### src/rtl/crypto_ahb_pkg.sv
// Shared types and constants for the AHB crypto write slave.
// Packet states, HADDR offset codes and HTRANS encodings.
package crypto_ahb_pkg;

    typedef enum logic [2:0] {
        S_IDLE,
        S_KEY,
        S_ADDR,
        S_DATA,
        S_ERR1,
        S_ERR2
    } state_e;

    localparam logic [1:0] OFF_KEY  = 2'b00;
    localparam logic [1:0] OFF_ADDR = 2'b01;
    localparam logic [1:0] OFF_DATA = 2'b10;
    localparam logic [1:0] OFF_LAST = 2'b11;

    localparam logic [1:0] HT_IDLE   = 2'b00;
    localparam logic [1:0] HT_BUSY   = 2'b01;
    localparam logic [1:0] HT_NONSEQ = 2'b10;
    localparam logic [1:0] HT_SEQ    = 2'b11;

    function automatic logic off_legal(input state_e st, input logic [1:0] off);
        case (st)
            S_IDLE, S_KEY: off_legal = (off == OFF_KEY);
            S_ADDR:        off_legal = (off == OFF_ADDR);
            S_DATA:        off_legal = off[1];
            default:       off_legal = 1'b0;
        endcase
    endfunction

endpackage

### src/rtl/sync_fifo.sv
// Synchronous FIFO with registered head, occupancy count and
// power-of-two wrapping pointers.
module sync_fifo #(
    parameter int WIDTH = 130,
    parameter int DEPTH = 4
) (
    input  logic                   clk,
    input  logic                   n_rst,
    input  logic                   i_push,
    input  logic [WIDTH-1:0]       i_data,
    input  logic                   i_pop,
    output logic [WIDTH-1:0]       o_data,
    output logic                   o_full,
    output logic                   o_empty,
    output logic [$clog2(DEPTH):0] o_count
);

    localparam int AW = $clog2(DEPTH);

    logic [WIDTH-1:0] r_mem [DEPTH];
    logic [AW-1:0]    r_wptr;
    logic [AW-1:0]    r_rptr;
    logic [AW:0]      r_count;
    logic             w_push;
    logic             w_pop;

    assign o_full  = (r_count == (AW+1)'(DEPTH));
    assign o_empty = (r_count == '0);
    assign o_count = r_count;
    assign o_data  = r_mem[r_rptr];
    assign w_push  = i_push && !o_full;
    assign w_pop   = i_pop && !o_empty;

    always_ff @(posedge clk or negedge n_rst) begin
        if (!n_rst) begin
            r_wptr  <= '0;
            r_rptr  <= '0;
            r_count <= '0;
        end else begin
            if (w_push) r_wptr <= r_wptr + AW'(1);
            if (w_pop)  r_rptr <= r_rptr + AW'(1);
            r_count <= r_count + (AW+1)'(w_push) - (AW+1)'(w_pop);
        end
    end

    // Payload storage needs no reset; emptiness is tracked by the count.
    always_ff @(posedge clk) begin
        if (w_push) r_mem[r_wptr] <= i_data;
    end

endmodule

### src/rtl/ahb_crypto_slave_fifo.sv
// AHB-Lite write slave: key/address/data packet sequencing, FIFO
// buffering toward the cipher core, two-cycle ERROR responses.
module ahb_crypto_slave_fifo
    import crypto_ahb_pkg::*;
#(
    parameter int DATA_W     = 128,
    parameter int ADDR_W     = 32,
    parameter int FIFO_DEPTH = 4,
    parameter int KEY_BEATS  = 1
) (
    input  logic                          clk,
    input  logic                          n_rst,
    input  logic                          HSELx,
    input  logic [1:0]                    HTRANS,
    input  logic                          HWRITE,
    input  logic                          HREADY,
    input  logic [ADDR_W-1:0]             HADDR,
    input  logic [DATA_W-1:0]             HWDATA,
    output logic                          HREADYOUT,
    output logic                          HRESP,
    output logic [DATA_W-1:0]             out_data,
    output logic                          out_is_key,
    output logic                          out_last,
    output logic                          out_valid,
    input  logic                          out_ready,
    output logic [ADDR_W-1:0]             sram_addr,
    output logic                          addr_valid,
    output logic                          pkt_idle,
    output logic                          pkt_abort,
    output logic [$clog2(FIFO_DEPTH):0]   fifo_count
);

    localparam int KCW = $clog2(KEY_BEATS + 1);

    state_e            r_state;
    state_e            w_state_after;
    state_e            w_state_nxt;
    logic              r_dp_valid;
    logic [1:0]        r_dp_off;
    logic [KCW-1:0]    r_key_cnt;
    logic [KCW-1:0]    w_key_cnt_nxt;
    logic [KCW-1:0]    w_key_inc;
    logic [ADDR_W-1:0] r_sram_addr;
    logic              r_addr_valid;
    logic              w_full;
    logic              w_empty;
    logic              w_need_push;
    logic              w_stall;
    logic              w_done;
    logic              w_accept;
    logic              w_legal;
    logic              w_addr_wr;
    logic [DATA_W+1:0] w_fifo_in;
    logic [DATA_W+1:0] w_fifo_out;
    logic              w_unused;

    assign w_need_push = r_dp_valid && (r_dp_off != OFF_ADDR);
    assign w_stall     = w_need_push && w_full;
    assign w_done      = r_dp_valid && !w_stall;
    assign w_addr_wr   = w_done && (r_dp_off == OFF_ADDR);
    assign w_accept    = HSELx && HREADY && HTRANS[1];
    assign w_key_inc   = r_key_cnt + KCW'(1);
    assign w_unused    = ^{HADDR[ADDR_W-1:4], HADDR[1:0], HTRANS[0]};

    // Legality is judged against the state the current beat leaves behind.
    assign w_legal = HWRITE && off_legal(w_state_after, HADDR[3:2]);

    always_comb begin
        w_state_after = r_state;
        w_key_cnt_nxt = r_key_cnt;
        case (r_state)
            S_IDLE: if (w_done) begin
                w_state_after = (KEY_BEATS == 1) ? S_ADDR : S_KEY;
                w_key_cnt_nxt = KCW'(1);
            end
            S_KEY: if (w_done) begin
                w_key_cnt_nxt = w_key_inc;
                if (w_key_inc == KCW'(KEY_BEATS)) w_state_after = S_ADDR;
            end
            S_ADDR: if (w_done) w_state_after = S_DATA;
            S_DATA: if (w_done && r_dp_off == OFF_LAST) w_state_after = S_IDLE;
            S_ERR1: w_state_after = S_ERR2;
            S_ERR2: w_state_after = S_IDLE;
            default: w_state_after = S_IDLE;
        endcase
        w_state_nxt = w_state_after;
        if (w_accept && !w_legal) w_state_nxt = S_ERR1;
    end

    always_ff @(posedge clk or negedge n_rst) begin
        if (!n_rst) begin
            r_state      <= S_IDLE;
            r_key_cnt    <= '0;
            r_dp_valid   <= 1'b0;
            r_dp_off     <= OFF_KEY;
            r_sram_addr  <= '0;
            r_addr_valid <= 1'b0;
        end else begin
            r_state      <= w_state_nxt;
            r_key_cnt    <= w_key_cnt_nxt;
            r_addr_valid <= w_addr_wr;
            if (w_addr_wr) r_sram_addr <= HWDATA[ADDR_W-1:0];
            if (w_accept) begin
                r_dp_valid <= w_legal;
                r_dp_off   <= HADDR[3:2];
            end else if (w_done) begin
                r_dp_valid <= 1'b0;
            end
        end
    end

    assign w_fifo_in = {r_dp_off == OFF_KEY, r_dp_off == OFF_LAST, HWDATA};

    sync_fifo #(
        .WIDTH (DATA_W + 2),
        .DEPTH (FIFO_DEPTH)
    ) u_fifo (
        .clk     (clk),
        .n_rst   (n_rst),
        .i_push  (w_need_push),
        .i_data  (w_fifo_in),
        .i_pop   (out_ready),
        .o_data  (w_fifo_out),
        .o_full  (w_full),
        .o_empty (w_empty),
        .o_count (fifo_count)
    );

    assign HREADYOUT  = (r_state != S_ERR1) && !w_stall;
    assign HRESP      = (r_state == S_ERR1) || (r_state == S_ERR2);
    assign out_data   = w_fifo_out[DATA_W-1:0];
    assign out_last   = w_fifo_out[DATA_W];
    assign out_is_key = w_fifo_out[DATA_W+1];
    assign out_valid  = !w_empty;
    assign sram_addr  = r_sram_addr;
    assign addr_valid = r_addr_valid;
    assign pkt_idle   = (r_state == S_IDLE);
    assign pkt_abort  = (r_state == S_ERR1);

endmodule

### config.mk
export PLATFORM = asap7
export DESIGN_NAME = ahb_crypto_slave_fifo
export DESIGN_NICKNAME = d
export VERILOG_FILES = /design/src/rtl/crypto_ahb_pkg.sv /design/src/rtl/sync_fifo.sv /design/src/rtl/ahb_crypto_slave_fifo.sv
export SDC_FILE = /design/constraint.sdc
export NUM_CORES = 1
export LEC_CHECK = 0
export ABC_AREA = 1
export BUFFER_PORTS_ARGS = -buffer_cell BUFx2_ASAP7_75t_R
export CAP_MARGIN = 20
export CORE_MARGIN = 3
export CORE_UTILIZATION = 25
export CORNER = BC
export CTS_CLUSTER_DIAMETER = 10
export DETAILED_ROUTE_END_ITERATION = 6
export PLACE_DENSITY = 0.46
export SLEW_MARGIN = 20
export SYNTH_ARGS = -nofsm -noshare
export SYNTH_HDL_FRONTEND = slang
export SYNTH_SLANG_ARGS = --single-unit
### constraint.sdc
# times in ps, capacitances in fF
create_clock -name clk -period 210 [get_ports clk]
set_input_delay 52.5 -clock clk [delete_from_list [all_inputs] [get_ports clk]]
set_output_delay 52.5 -clock clk [all_outputs]
set_load 1 [all_outputs]
### asap7_excerpts/config.mk
# Excerpt of asap7/config.mk
# The design's config.mk overrides what is set with ?=.
export DONT_USE_CELLS          = *x1p*_ASAP7* *xp*_ASAP7*
export DONT_USE_CELLS          += SDF* ICG*
export IO_PLACER_H             ?= M4
export IO_PLACER_V             ?= M5
export MIN_ROUTING_LAYER       ?= M2
export MIN_CLK_ROUTING_LAYER   ?= M4
export MAX_ROUTING_LAYER       ?= M7
### asap7_excerpts/tech.lef
# Excerpt of asap7/lef/asap7_tech_1x_201209.lef
LAYER M2
  TYPE ROUTING ;
  DIRECTION HORIZONTAL ;
  WIDTH 0.018 ;
  PITCH 0.045 0.036 ;
END M2
LAYER M3
  TYPE ROUTING ;
  DIRECTION VERTICAL ;
  PITCH 0.036 ;
  WIDTH 0.018 ;
END M3
LAYER M4
  TYPE ROUTING ;
  DIRECTION HORIZONTAL ;
  PITCH 0.048 ;
  WIDTH 0.024 ;
END M4
LAYER M5
  TYPE ROUTING ;
  DIRECTION VERTICAL ;
  PITCH 0.048 ;
  WIDTH 0.024 ;
END M5
LAYER M6
  TYPE ROUTING ;
  DIRECTION HORIZONTAL ;
  PITCH 0.064 ;
  WIDTH 0.032 ;
END M6
LAYER M7
  TYPE ROUTING ;
  DIRECTION VERTICAL ;
  PITCH 0.064 ;
  WIDTH 0.032 ;
  TYPE ROUTING ;
  DIRECTION VERTICAL ;
END M7
# Excerpt of asap7/lef/asap7sc7p5t_28_R_1x_220121a.lef
SITE asap7sc7p5t
  CLASS CORE ;
  SIZE 0.054 BY 0.270 ;
END asap7sc7p5t
### asap7_excerpts/setRC.tcl
# Excerpt of asap7/setRC.tcl
# kohm/um and fF/um, for estimates until the routed wires are extracted.
set_layer_rc -layer M2 -resistance 4.62311E-02 -capacitance 1.84542E-01
set_layer_rc -layer M3 -resistance 3.63251E-02 -capacitance 1.53955E-01
set_layer_rc -layer M4 -resistance 2.03083E-02 -capacitance 1.89434E-01
set_layer_rc -layer M5 -resistance 1.93005E-02 -capacitance 1.71593E-01
set_layer_rc -layer M6 -resistance 1.18619E-02 -capacitance 1.76146E-01
set_layer_rc -layer M7 -resistance 1.25311E-02 -capacitance 1.47030E-01
set_wire_rc -signal -resistance 3.23151E-02 -capacitance 1.73323E-01
set_wire_rc -clock -resistance 5.13971E-02 -capacitance 1.44549E-01
### asap7_excerpts/cells.lib
/* Excerpt of the cell library that the flow read, with its values unchanged. Cells: for some kinds
   of gate, the type with the most instances after synthesis of the first run. Some cells of the
   worst setup path after layout of the first run are included. Delay tables are given for some arcs
   of that path, cut to the rows and columns near its slews and loads. The other tables are samples,
   cut to their first index points. Units and nominal conditions, the same in each file, are given
   once. Everything else is left out. */
/* asap7/lib/NLDM/asap7sc7p5t_AO_RVT_FF_nldm_211120.lib.gz */
library (asap7sc7p5t_AO_RVT_FF_nldm_211120) {
  delay_model : table_lookup;
  capacitive_load_unit (1,ff);
  leakage_power_unit : "1pW";
  time_unit : "1ps";
  voltage_unit : "1V";
  input_threshold_pct_fall : 50;
  input_threshold_pct_rise : 50;
  nom_temperature : 0;
  nom_voltage : 0.77;
  output_threshold_pct_fall : 50;
  output_threshold_pct_rise : 50;
  slew_lower_threshold_pct_fall : 10;
  slew_lower_threshold_pct_rise : 10;
  slew_upper_threshold_pct_fall : 90;
  slew_upper_threshold_pct_rise : 90;
  operating_conditions (PVT_0P77V_0C) {
    process : 1;
    temperature : 0;
    voltage : 0.77;
  }
  lu_table_template (delay_template_7x7_x1) {
    variable_1 : input_net_transition;
    variable_2 : total_output_net_capacitance;
  }
  cell (AO21x1_ASAP7_75t_R) {
    area : 0.08748;
    leakage_power () {
      value : 82.0151;
    }
    pin (Y) {
      direction : output;
      function : "(A1 * A2) + (B)";
      timing () {
        related_pin : "A1";
        timing_sense : positive_unate;
        timing_type : combinational;
        cell_fall (delay_template_7x7_x1) {
          index_1 ("10, 20");
          index_2 ("0.72, 1.44, 2.88");
          values ( \
            "15.7496, 17.9323, 21.7202", \
            "18.6259, 20.8265, 24.6215" \
          );
        }
      }
    }
    pin (A1) {
      direction : input;
      capacitance : 0.620008;
      rise_capacitance : 0.620008;
      fall_capacitance : 0.611597;
    }
    pin (A2) {
      direction : input;
      capacitance : 0.634173;
      rise_capacitance : 0.634173;
      fall_capacitance : 0.634001;
    }
    pin (B) {
      direction : input;
      capacitance : 0.634463;
      rise_capacitance : 0.626818;
      fall_capacitance : 0.634463;
    }
  }
}
/* asap7/lib/NLDM/asap7sc7p5t_INVBUF_RVT_FF_nldm_220122.lib.gz */
library (asap7sc7p5t_INVBUF_RVT_FF_nldm_211120) {
  lu_table_template (delay_template_7x7_x1) {
    variable_1 : input_net_transition;
    variable_2 : total_output_net_capacitance;
  }
  cell (BUFx2_ASAP7_75t_R) {
    area : 0.0729;
    leakage_power () {
      value : 86.9786;
    }
    pin (Y) {
      direction : output;
      function : "A";
      timing () {
        related_pin : "A";
        timing_sense : positive_unate;
        timing_type : combinational;
        cell_rise (delay_template_7x7_x1) {
          index_1 ("5, 10");
          index_2 ("1.44, 2.88");
          values ( \
            "12.833, 15.1458", \
            "14.375, 16.6819" \
          );
        }
      }
    }
    pin (A) {
      direction : input;
      capacitance : 0.577042;
      rise_capacitance : 0.577042;
      fall_capacitance : 0.576706;
    }
  }
  cell (INVx8_ASAP7_75t_R) {
    area : 0.1458;
    pin (Y) {
      direction : output;
      function : "!A";
      timing () {
        related_pin : "A";
        timing_sense : negative_unate;
        timing_type : combinational;
        cell_fall (delay_template_7x7_x1) {
          index_1 ("10, 20, 40");
          index_2 ("11.52, 23.04");
          values ( \
            "8.15963, 11.6302", \
            "10.2705, 14.617", \
            "13.0636, 18.8687" \
          );
        }
      }
    }
    pin (A) {
      direction : input;
      capacitance : 5.12139;
      rise_capacitance : 5.12139;
      fall_capacitance : 5.11801;
    }
  }
}
/* asap7/lib/NLDM/asap7sc7p5t_SIMPLE_RVT_FF_nldm_211120.lib.gz */
library (asap7sc7p5t_SIMPLE_RVT_FF_nldm_250407) {
  cell (NAND2x1_ASAP7_75t_R) {
    area : 0.08748;
    cell_leakage_power : 73.0228;
    leakage_power () {
      value : 73.0228;
    }
    pin (Y) {
      direction : output;
      function : "(!A) + (!B)";
    }
    pin (A) {
      direction : input;
      capacitance : 1.07898;
      rise_capacitance : 1.07898;
      fall_capacitance : 1.04531;
    }
    pin (B) {
      direction : input;
      capacitance : 1.08055;
      rise_capacitance : 1.07894;
      fall_capacitance : 1.08055;
    }
  }
  cell (NOR2x1_ASAP7_75t_R) {
    area : 0.08748;
    cell_leakage_power : 45.8729;
    leakage_power () {
      value : 45.8729;
    }
    pin (Y) {
      direction : output;
      function : "(!A * !B)";
    }
    pin (A) {
      direction : input;
      capacitance : 1.08944;
      rise_capacitance : 1.05275;
      fall_capacitance : 1.08944;
    }
    pin (B) {
      direction : input;
      capacitance : 1.10419;
      rise_capacitance : 1.10419;
      fall_capacitance : 1.10223;
    }
  }
}
/* asap7/lib/NLDM/asap7sc7p5t_SEQ_RVT_FF_nldm_220123.lib */
library (asap7sc7p5t_SEQ_RVT_FF_nldm_220123) {
  lu_table_template (delay_template_7x7) {
    variable_1 : input_net_transition;
    variable_2 : total_output_net_capacitance;
  }
  power_lut_template (passive_power_template_7x1) {
    variable_1 : input_transition_time;
  }
  cell (DFFASRHQNx1_ASAP7_75t_R) {
    area : 0.37908;
    pin (QN) {
      direction : output;
      function : "IQN";
      timing () {
        related_pin : "CLK";
        timing_sense : non_unate;
        timing_type : rising_edge;
        cell_rise (delay_template_7x7) {
          index_1 ("10, 20");
          index_2 ("1.44, 2.88, 5.76");
          values ( \
            "42.001, 47.8334, 57.5094", \
            "44.7092, 50.5411, 60.2201" \
          );
        }
      }
    }
    pin (CLK) {
      direction : input;
      capacitance : 0.503152;
      rise_capacitance : 0.503152;
      fall_capacitance : 0.502958;
    }
    pin (D) {
      direction : input;
      capacitance : 0.623429;
      rise_capacitance : 0.623429;
      fall_capacitance : 0.620511;
    }
    pin (RESETN) {
      direction : input;
      capacitance : 0.802909;
      rise_capacitance : 0.802909;
      fall_capacitance : 0.800303;
    }
    pin (SETN) {
      direction : input;
      capacitance : 1.16446;
      rise_capacitance : 1.16211;
      fall_capacitance : 1.16446;
    }
    ff (IQN,IQNN) {
      clear : "!SETN";
      clocked_on : "CLK";
      next_state : "!D";
      preset : "!RESETN";
    }
  }
  cell (DFFHQNx1_ASAP7_75t_R) {
    area : 0.2916;
    leakage_power () {
      value : 150.698;
    }
    pin (QN) {
      direction : output;
      function : "IQN";
    }
    pin (CLK) {
      direction : input;
      capacitance : 0.52201;
      rise_capacitance : 0.517449;
      fall_capacitance : 0.52201;
      internal_power () {
        when : "(!D * !QN)";
        fall_power (passive_power_template_7x1) {
          index_1 ("5, 10");
          values ( \
            "0.729938, 0.724046" \
          );
        }
      }
    }
    pin (D) {
      direction : input;
      capacitance : 0.62135;
      rise_capacitance : 0.62135;
      fall_capacitance : 0.619256;
    }
    ff (IQN,IQNN) {
      clocked_on : "CLK";
      next_state : "!D";
    }
  }
}
Use of the excerpt's cells after synthesis of the first run --
Cells by type:
- AO21x1 | number 1048, area 91.679 um^2
- NOR2x1 | number 563, area 49.251 um^2
- DFFHQNx1 | number 520, area 151.632 um^2
- NAND2x1 | number 139, area 12.160 um^2
- BUFx2 | number 130, area 9.477 um^2
- DFFASRHQNx1 | number 47, area 17.817 um^2
- other types (18) | number 226, area 22.861 um^2
- total | number 2673, area 354.877 um^2

Cell delays on the worst setup path of the routed design of the first run --
Extracted parasitics: loads include the wires, and delays are computed at the effective capacitance, not at the whole load.
Start of the path: path kind register -> output, clock arrival at the launching flip-flop 75.3 ps
Arcs:
- DFFASRHQNx1 | pins CLK to QN, edge in and out rise to rise, wire delay to the input 0.0 ps, slew at the input 13.0 ps, fanout 2, output load 2.70 fF, arc delay 47.8 ps
- BUFx6f | pins A to Y, edge in and out rise to rise, wire delay to the input 0.1 ps, slew at the input 26.4 ps, fanout 2, output load 6.65 fF, arc delay 18.4 ps
- INVx8 | pins A to Y, edge in and out rise to fall, wire delay to the input 0.5 ps, slew at the input 10.9 ps, fanout 5, output load 12.00 fF, arc delay 7.1 ps
- BUFx12f | pins A to Y, edge in and out fall to fall, wire delay to the input 3.0 ps, slew at the input 14.6 ps, fanout 5, output load 16.85 fF, arc delay 14.7 ps
- BUFx6f | pins A to Y, edge in and out fall to fall, wire delay to the input 10.5 ps, slew at the input 35.8 ps, fanout 13, output load 12.45 fF, arc delay 23.8 ps
- AO21x1 | pins A1 to Y, edge in and out fall to fall, wire delay to the input 2.5 ps, slew at the input 17.7 ps, fanout 1, output load 0.73 fF, arc delay 18.0 ps
- AO21x1 | pins B to Y, edge in and out fall to fall, wire delay to the input 0.1 ps, slew at the input 7.4 ps, fanout 1, output load 1.49 fF, arc delay 17.8 ps
- NAND2x1 | pins B to Y, edge in and out fall to rise, wire delay to the input 0.2 ps, slew at the input 11.1 ps, fanout 1, output load 0.59 fF, arc delay 7.7 ps
- BUFx2 | pins A to Y, edge in and out rise to rise, wire delay to the input 0.0 ps, slew at the input 9.2 ps, fanout 1, output load 1.39 fF, arc delay 14.0 ps
At the end point: arrival 261.7 ps, data required time 157.5 ps, setup slack -104.2 ps

==> qor.yml, run 1 <==
grt_pass1_vias: 23073
slowest_delay_ps: 48
finalCriticalPeriod_ps: 314
synth-seq-cells: 567
clk_pin_slew_worst_paths_ps: 13
port_buffers: 307
holdPathStages: 3
fin_tns_setup_ps: -19400
utilization: 0.319
worst_slack_ps: -104
antennaDiodeCount: 0
instances_no_fill: 3770
synth_simple_gate_area_share: 0.181
cts.path.max_buffers: 3
cts_buffers: 41
yosys.area_share.adder: 0.000575
skew_ps: 8.86
yosys_most_used_dff: "DFFHQNx1"
slew_headroom: 0.781
crit_arrival_ps: 262
synth_area_um2: 355
rsz0062_at_grt: "true"
die_w_um: 43.7
ys_warn_count: 1
synthDistinctLibCells: 24
dp_hpwl_um: 6720
rows: 138
cp.required_ps: 158
first_pass_iters: 4
synth-seq-area-share: 0.477
wirelength_um: 9760
post_drt_wl_per_cell_um: 2.59
yosysMostFrequentCell: "AO21x1"
slew_violations: 0
min_period_over_period: 1.50
place_area_um2: 392
max-vdd-ir-drop_mv: 17.0
initial_core_util: 0.253
hold_path.class: "input pin to register"
grt_max_degree: 33
core_area_um2: 1400
synth_top_cells_by_count: "1048 x AO21x1, 563 x NOR2x1, 520 x DFFHQNx1, 139 x NAND2x1, 130 x BUFx2"
yosysTopAreaCellShare: 0.427
vias: 25034
path_max_fanout: 13
die_area_um2: 1910
finalHoldViolations: 0
reg2regPathDepth: 10
final_nets: 3561
cts_tree: "done"
postSynthAreaPerCell_um2: 0.133
cts-root-buf: "BUFx8"
synthArstFlopShare: 0.0829
synth_compound_area_frac: 0.271
dp_cells: 3358
status: "complete, but fails checks"
power.leakage_nw: 275
worst_pin_slew_ps: 70.2
h-tree-depth: 2
max-cap-violations: 0
initialDrtViolationCount: 397
syn_to_final_growth_pct: 25.9
die_height_um: 43.7
drive_above_1_share: 0.285
p_per_area_nw_per_um2: 53900
stdcell_area_um2: 447
end_kind: "primary output"
synthCells: 2673
overflow: 0
critPathLaunchType: "register"
synth_xor_area_frac: 0.00316
yosysTopAreaCell: "DFFHQNx1"
finalSetupViolations: 632
critical_path_class: "register to primary output"
synth_comb_area_leader: "compound AO/OA/AOI/OAI gates"
post-place-ws_ps: -31.8
synth_area_leaders: "DFFHQNx1 43%, AO21x1 26%, NOR2x1 14%, DFFASRHQNx1 5.0%, NAND2x1 3.4%"
place.gp.congestion: 0.538
path_cells: "BUFx6f -> INVx8 -> BUFx12f -> BUFx6f -> AO21x1 -> AO21x1 -> NAND2x1 -> BUFx2"
top_level_ports: 339
grt_usage: 0.0585
grt_pass1_wl_um: 14000
via_per_inst: 6.64
slowest_stage: "DFFASRHQNx1"
cts_sinks: 567
antenna_left: 0
clk_latency_ps: 79
fmax_ghz: 3.18
failed_checks: "setup timing"
drc: 0
## where the power goes
| group | switching [W] | total [W] | internal (W) |
|---|---|---|---|
| Sequential | 0.00132 | 0.00882 | 0.00750 |
| Combinational | 0.00478 | 0.0113 | 0.00650 |
| Clock | 0.00179 | 0.00401 | 0.00222 |
## logic make-up (layout without fill, tap and decap cells)
| family | Yosys count | count (layout) |
|---|---|---|
| buf+inv | 279 | 984 |
| fa+ha+maj | 1 | 1 |
| flops | 567 | 567 |
| compound gates | 1091 | 1091 |
| xor+xnor | 7 | 7 |
| simple gates | 727 | 727 |
| other cells | 1 | 47 |
## per-stage QoR
stage	total power, W	hold WS (ps)
2_1_floorplan	0.0163	35.6
3_3_place_gp	0.0191	45.6
3_5_place_dp	0.0191	45.5
4_1_cts	0.0240	0.150
5_1_grt	0.0251	0.338
6_report	0.0241	6.98
## cells in the final DEF (no fill, tap or decap), drive strengths merged
cell / n
XOR2: 7
DFFHQN: 520
OAI21: 7
NAND3: 3
TIEHI: 47
NAND2: 141
NOR2: 565
AND2: 3
BUF: 898
DFFASRHQN: 47
OR2: 1
CKINVDC: 9
AO21: 1075
AOI21: 9
AND3: 14
FA: 1
INV: 77
## flip-flops by register name (all words and copies together), names as in the netlist
| signal | cells |
|---|---|
| addr_valid | 1 |
| r_dp_off | 2 |
| r_dp_valid | 1 |
| r_key_cnt | 1 |
| r_state | 3 |
| sram_addr | 32 |
| u_fifo.o_count | 3 |
| u_fifo.r_mem | 520 |
| u_fifo.r_rptr | 2 |
| u_fifo.r_wptr | 2 |
## area by class of cell
| class | instances | area [um^2] |
|---|---|---|
| clock buffer | 58 | 15.9 |
| clock inverter | 17 | 4.17 |
| fill | 6664 | 956 |
| inverter | 68 | 3.18 |
| multi-input combinational | 1826 | 163 |
| sequential | 567 | 169 |
| tap | 346 | 10.1 |
| tie | 47 | 2.06 |
| timing repair buffer | 840 | 79.4 |
| timing repair inverter | 1 | 0.0729 |
## worst max-delay path, delay by kind of cell (launching register included)
family,cells,cell delay [ps]
AOI/OAI and AO/OA,2,36
DFF,1,48
and+or+nand+nor,1,8
buffers and inverters,5,78
## path summary, 6_finish.rpt
kind,startpoint,slack (ps),endpoint
hold / removal,HWDATA[60],7,u_fifo.r_mem[2][60]
max in group asynchronous,n_rst,170,u_fifo.r_rptr[1]
setup / recovery,u_fifo.r_rptr[1],-104,out_data[77]
hold reg to reg,u_fifo.r_mem[1][129],46,u_fifo.r_mem[1][129]
setup reg to reg,u_fifo.o_count[1],-25,u_fifo.r_mem[3][52]
min in group asynchronous,n_rst,10,sram_addr[15]
## metal layers
layer	global-route usage	wire length [um]
M2	0.142	4360
M3	0.106	4150
M4	0.0248	873
M5	0.0148	366
M6	0	0
M7	0	0
## repair_timing
item                                    in CTS  in global routing
cloned                                      15                  9
resized for setup                          138                 84
hold buffers                               266                  0
endpoints found under the hold margin      570                  0
pin swaps                                   10                 28
endpoints found under the setup margin     397                574
setup buffers                               18                 30
Note: power is estimated with default switching activity, not from simulation.
==> run 2: changes to the inputs <==
- ABC_AREA: 1 -> default
- HOLD_SLACK_MARGIN: default -> 2.0
==> qor.yml, run 2 <==
finalSetupViolations: 653
synth-seq-cells: 567
cts-root-buf: "BUFx8"
yosys_most_used_dff: "DFFHQNx1"
place.gp.congestion: 0.535
fin_tns_setup_ps: -21174
wirelength_um: 9710
critical_path_class: "register to primary output"
first_pass_iters: 5
min_period_over_period: 1.50
clk_pin_slew_worst_paths_ps: 13
synthDistinctLibCells: 34
core_area_um2: 1450
cts.path.max_buffers: 3
dp_hpwl_um: 6810
grt_pass1_wl_um: 13900
syn_to_final_growth_pct: 31.4
status: "complete, but fails checks"
port_buffers: 307
clk_latency_ps: 78
grt_max_degree: 40
h-tree-depth: 2
synth-seq-area-share: 0.463
overflow: 0
synthCells: 2904
yosysMostFrequentCell: "AO21x1"
final_cell_mix: "808 x AO21x1, 520 x DFFHQNx1, 495 x BUFx2"
postSynthAreaPerCell_um2: 0.126
p_per_area_nw_per_um2: 50700
grt_pass1_vias: 23458
routed.top_layer: "M5"
die_height_um: 44.3
post_drt_wl_per_cell_um: 2.40
drive_above_1_share: 0.393
failed_checks: "setup timing"
rsz0062_at_grt: "true"
synth_top_cells_by_count: "810 x AO21x1, 556 x NOR2x1, 520 x DFFHQNx1, 309 x INVx1, 137 x AND2x2"
die_area_um2: 1960
initialDrtViolationCount: 430
skew_ps: 10.6
wl_m2_um: 4210
largest_reg_flops: 520
ys_warn_count: 1
finalCriticalPeriod_ps: 316
rows: 140
yosysTopAreaCellShare: 0.414
end_kind: "primary output"
synth_area_um2: 366
via_per_inst: 6.41
slew_violations: 0
finalPower_w: 0.0244
final_nets: 3831
fmax_ghz: 3.17
max-vdd-ir-drop_mv: 17.6
antenna_left: 0
synthArstFlopShare: 0.0829
synth_area_leaders: "DFFHQNx1 41%, AO21x1 19%, NOR2x1 13%, DFFASRHQNx1 4.9%, OA211x2 4.2%"
drc: 0
die_w_um: 44.3
dr_wl_m3_um: 4380
stdcell_area_um2: 481
hold_path.class: "input pin to register"
critPathLaunchType: "register"
cts_tree: "done"
hold_ws_ps: 12.1
mostFrequentLayoutCell: "AO21x1"
antennaDiodeCount: 0
worst_slack_ps: -106
post-place-ws_ps: -28.3
initial_core_util: 0.253
grt_usage: 0.0562
crit_arrival_ps: 263
slew_headroom: 0.733
vias: 25918
cp.required_ps: 158
finalHoldViolations: 0
m4_length_um: 679
worst_pin_slew_ps: 85.4
place_area_um2: 425
cts_buffers: 41
yosysTopAreaCell: "DFFHQNx1"
path_max_fanout: 39
regMostFlops: "u_fifo.r_mem"
max-cap-violations: 0
power.leakage_nw: 321
top_level_ports: 339
cts_sinks: 567
## run 2: cell count changes after synthesis, sizes merged, moves of 8 or more
cell / delta
OA211: +132
INV: +243
AND2: +135
AO21: -265
NOR2: -8
## run 2: what timing repair did
action,4_1_cts,5_1_grt
resized for setup,47,201
hold buffers,273,0
setup buffers,2,35
endpoints found under the hold margin,582,0
pin swaps,2,23
gates cloned,1,22
setup endpoints to repair,679,678
## run 2: cells by family after synthesis
kind of cell               count (synthesis)  synth area share
DFF                                      567             0.463
buffers and inverters                    520            0.0885
other                                      1          0.000119
and+or+nand+nor                          850             0.204
xor gates and xnor gates                   7           0.00307
AOI/OAI and AO/OA                        958             0.241
adders and majority gates                  1          0.000558
## run 2: worst paths after layout
kind | start | endpoint | slack, ps | depth (start not counted)
max | u_fifo.r_rptr[0] | out_data[105] | -106 | 6
min | HWDATA[29] | u_fifo.r_mem[1][29] | 12 | 3
max reg2reg | u_fifo.o_count[0] | u_fifo.r_mem[0][20] | -30 | 8
min reg2reg | r_key_cnt | r_key_cnt | 41 | 1
max in group asynchronous | n_rst | u_fifo.r_rptr[1] | 155 | 5
min in group asynchronous | n_rst | addr_valid | 20 | 5
## run 2: where the power goes
part	total, W	internal (W)	leakage [nW]	switching, W
clock network	0.00388	0.00208	17.1	0.00180
logic	0.0117	0.00701	215	0.00466
registers	0.00886	0.00742	88.5	0.00145
total	0.0244	0.0165	321	0.00790
## run 2: area by class of cell
class | instances | area, um^2
fillers | 6834 | 964
multi-input cells | 1816 | 181
flip-flops and latches | 567 | 169
repair buffers | 878 | 85.4
clock buffers | 53 | 14.8
inverters | 311 | 13.7
well taps | 351 | 10.2
clock inverters | 23 | 4.67
tie cells | 47 | 2.06
## run 2: stage by stage
stage / utilization / instances
finish: 0.333 / 4046
global route: 0.333 / 4046
CTS: 0.323 / 3989
detailed placement: 0.294 / 3637
global placement: 0.294 / 3637
floorplan: - / 2950
## run 2: routing by layer
metal / up-vias / global-route usage
M3: 796 / 0.108
M1: 10809 / -
M6: 0 / 0
M5: 0 / 0.0167
M4: 231 / 0.0196
M2: 14082 / 0.130
M7: - / 0
## run 2: worst max-delay path, stage by stage, from the launching register on
cell and delay [ps]:
DFFASRHQNx1 45, BUFx6f 21, BUFx10 27, NAND2x1 19, OA211x2 21, AO21x1 13
BUFx2 15
==> run 3: changes to the inputs <==
- PLACE_DENSITY: 0.46 -> 0.45
- clock period: 210 -> 310 ps (I/O delays scaled with it)
==> qor.yml, run 3 (synthesized netlist as in run 2, its figures left out) <==
dp_cells: 3507
reg2reg_from: "u_fifo.o_count[1]"
slew_violations: 0
cts_buffers: 39
fin_tns_setup_ps: -3540
clock_power_share: 0.163
h-tree-depth: 2
max-cap-violations: 0
path_max_fanout: 33
critPathLaunchType: "register"
cts_tree: "done"
min_period_over_period: 1.12
drive_above_1_share: 0.259
clk_latency_ps: 75
cts_sinks: 567
initialDrtViolationCount: 467
final_nets: 3425
critical_path_class: "register to primary output"
place.gp.congestion: 0.518
r2r-end: "u_fifo.r_mem[2][36]"
max-vdd-ir-drop_mv: 12.3
status: "complete, but fails checks"
finalHoldViolations: 0
p_sw_frac: 0.319
via_per_inst: 6.70
port_buffers: 307
syn_to_final_growth_pct: 17.0
first_pass_iters: 4
antennaDiodeCount: 0
power.leakage_nw: 268
seq_power_share: 0.371
clk_pin_slew_worst_paths_ps: 13
end_kind: "primary output"
p_per_area_nw_per_um2: 36900
die_area_um2: 1960
finalSetupViolations: 130
post-place-ws_ps: 33.7
power_switching_w: 0.00505
crit_arrival_ps: 270
skew_ps: 8.06
fmax_ghz: 2.88
mostFrequentLayoutCell: "AO21x1"
cts_hold_buf: 0
cp.required_ps: 233
worst_pin_slew_ps: 140
initial_core_util: 0.253
worst_slack_ps: -37.5
regMostFlops: "u_fifo.r_mem"
r2r_slack_ps: 40
grt_usage: 0.0545
final_cell_mix: "810 x AO21x1, 554 x NOR2x1, 520 x DFFHQNx1"
top_level_ports: 339
combPwrFrac: 0.466
vias: 24363
dp_hpwl_um: 6280
wirelength_um: 9510
post_drt_wl_per_cell_um: 2.61
antenna_left: 0
drc: 0
overflow: 0
failed_checks: "setup timing"
grt_pass1_vias: 21698
reg2regPathDepth: 7
finalPower_w: 0.0158
rsz0062_at_grt: "true"
die_w_um: 44.3
slowest_delay_ps: 43
grt_pass1_wl_um: 13300
slowest_stage: "DFFASRHQNx1"
cts.path.max_buffers: 3
slew_headroom: 0.563
rows: 140
instances_no_fill: 3637
n_fill_cell: 6660
grt_max_degree: 50
crit_top_cell: "BUFx12f"
hold_path.class: "input pin to asynchronous set/reset pin"
core_area_um2: 1450
largest_reg_flops: 520
cts-root-buf: "BUFx8"
finalCriticalPeriod_ps: 347
intPower_w: 0.0108
die_height_um: 44.3
path_cells: "BUFx5 -> BUFx12f -> BUFx12f -> NAND2x1 -> OA211x2 -> AO21x1 -> BUFx2"
-- run 3: changes by cell type in the layout (fill, tap and decap cells not counted), moves of 3 or more --
cell     change
BUFx3       -53
BUFx12f     -13
BUFx24       +5
BUFx2      -273
INVx5        -4
AND2x2      +75
AND2x4      -75
NOR2x2     -187
INVx3        -3
BUFx6f      -62
NOR2x1     +187
-- run 3: repair_timing --
action	in CTS	in global routing
setup buffers	7	24
gates cloned	8	22
endpoints found under the setup margin	131	131
pin swaps	5	4
gates resized for setup	100	128
-- run 3: per-layer routing --
| metal | vias to the layer above | wire (um) | GRT usage |
|---|---|---|---|
| M3 | 803 | 4010 | 0.0985 |
| M4 | 239 | 794 | 0.0234 |
| M6 | 0 | 0 | 0 |
| M2 | 13327 | 4220 | 0.128 |
| M5 | 0 | 485 | 0.0183 |
| M1 | 9994 | - | - |
| M7 | - | 0 | 0 |
-- run 3: per-stage QoR --
stage,hold slack [ps],utilization,cell area (um^2)
6_report,16.2,0.296,428
5_1_grt,8.07,0.296,428
4_1_cts,3.95,0.290,419
3_5_place_dp,41.0,0.274,395
3_3_place_gp,41.4,0.274,395
2_1_floorplan,39.5,-,368
-- run 3: worst max-delay path by stage --
stage | from | end | cells after the start
floorplan | u_fifo.r_rptr[0] | out_data[100] | 6
global placement | u_fifo.r_rptr[0] | out_data[96] | 7
detailed placement | u_fifo.r_rptr[1] | out_data[105] | 6
CTS | u_fifo.r_rptr[0] | out_data[97] | 6
global route | u_fifo.r_rptr[0] | out_data[35] | 9
finish | u_fifo.r_rptr[0] | out_data[75] | 7
-- run 3: power groups by stage --
stage | registers (W) | logic, W | clock network (W)
after global placement | 0.00597 | 0.00661 | 0
after global routing | 0.00594 | 0.00783 | 0.00272
after floorplan | 0.00590 | 0.00514 | 0
after detailed placement | 0.00597 | 0.00662 | 0
after CTS | 0.00588 | 0.00695 | 0.00263
final | 0.00587 | 0.00737 | 0.00258
-- run 3: final cells by class --
cell class	count	area (um^2)	area share
Tie cell	47	2.06	0.00480
Tap cell	351	10.2	0.0239
Inverter	311	13.7	0.0319
Sequential cell	567	169	0.396
Multi-Input combinational cell	1816	165	0.386
Clock inverter	13	3.00	0.00701
Timing Repair Buffer	474	49.2	0.115
Clock buffer	58	15.5	0.0362
-- run 3: critical path, delay by kind of cell, from the launching register on --
family | cells | cell delay, ps
flops | 1 | 43
buf+inv | 4 | 75
simple gates | 1 | 18
compound gates | 2 | 32
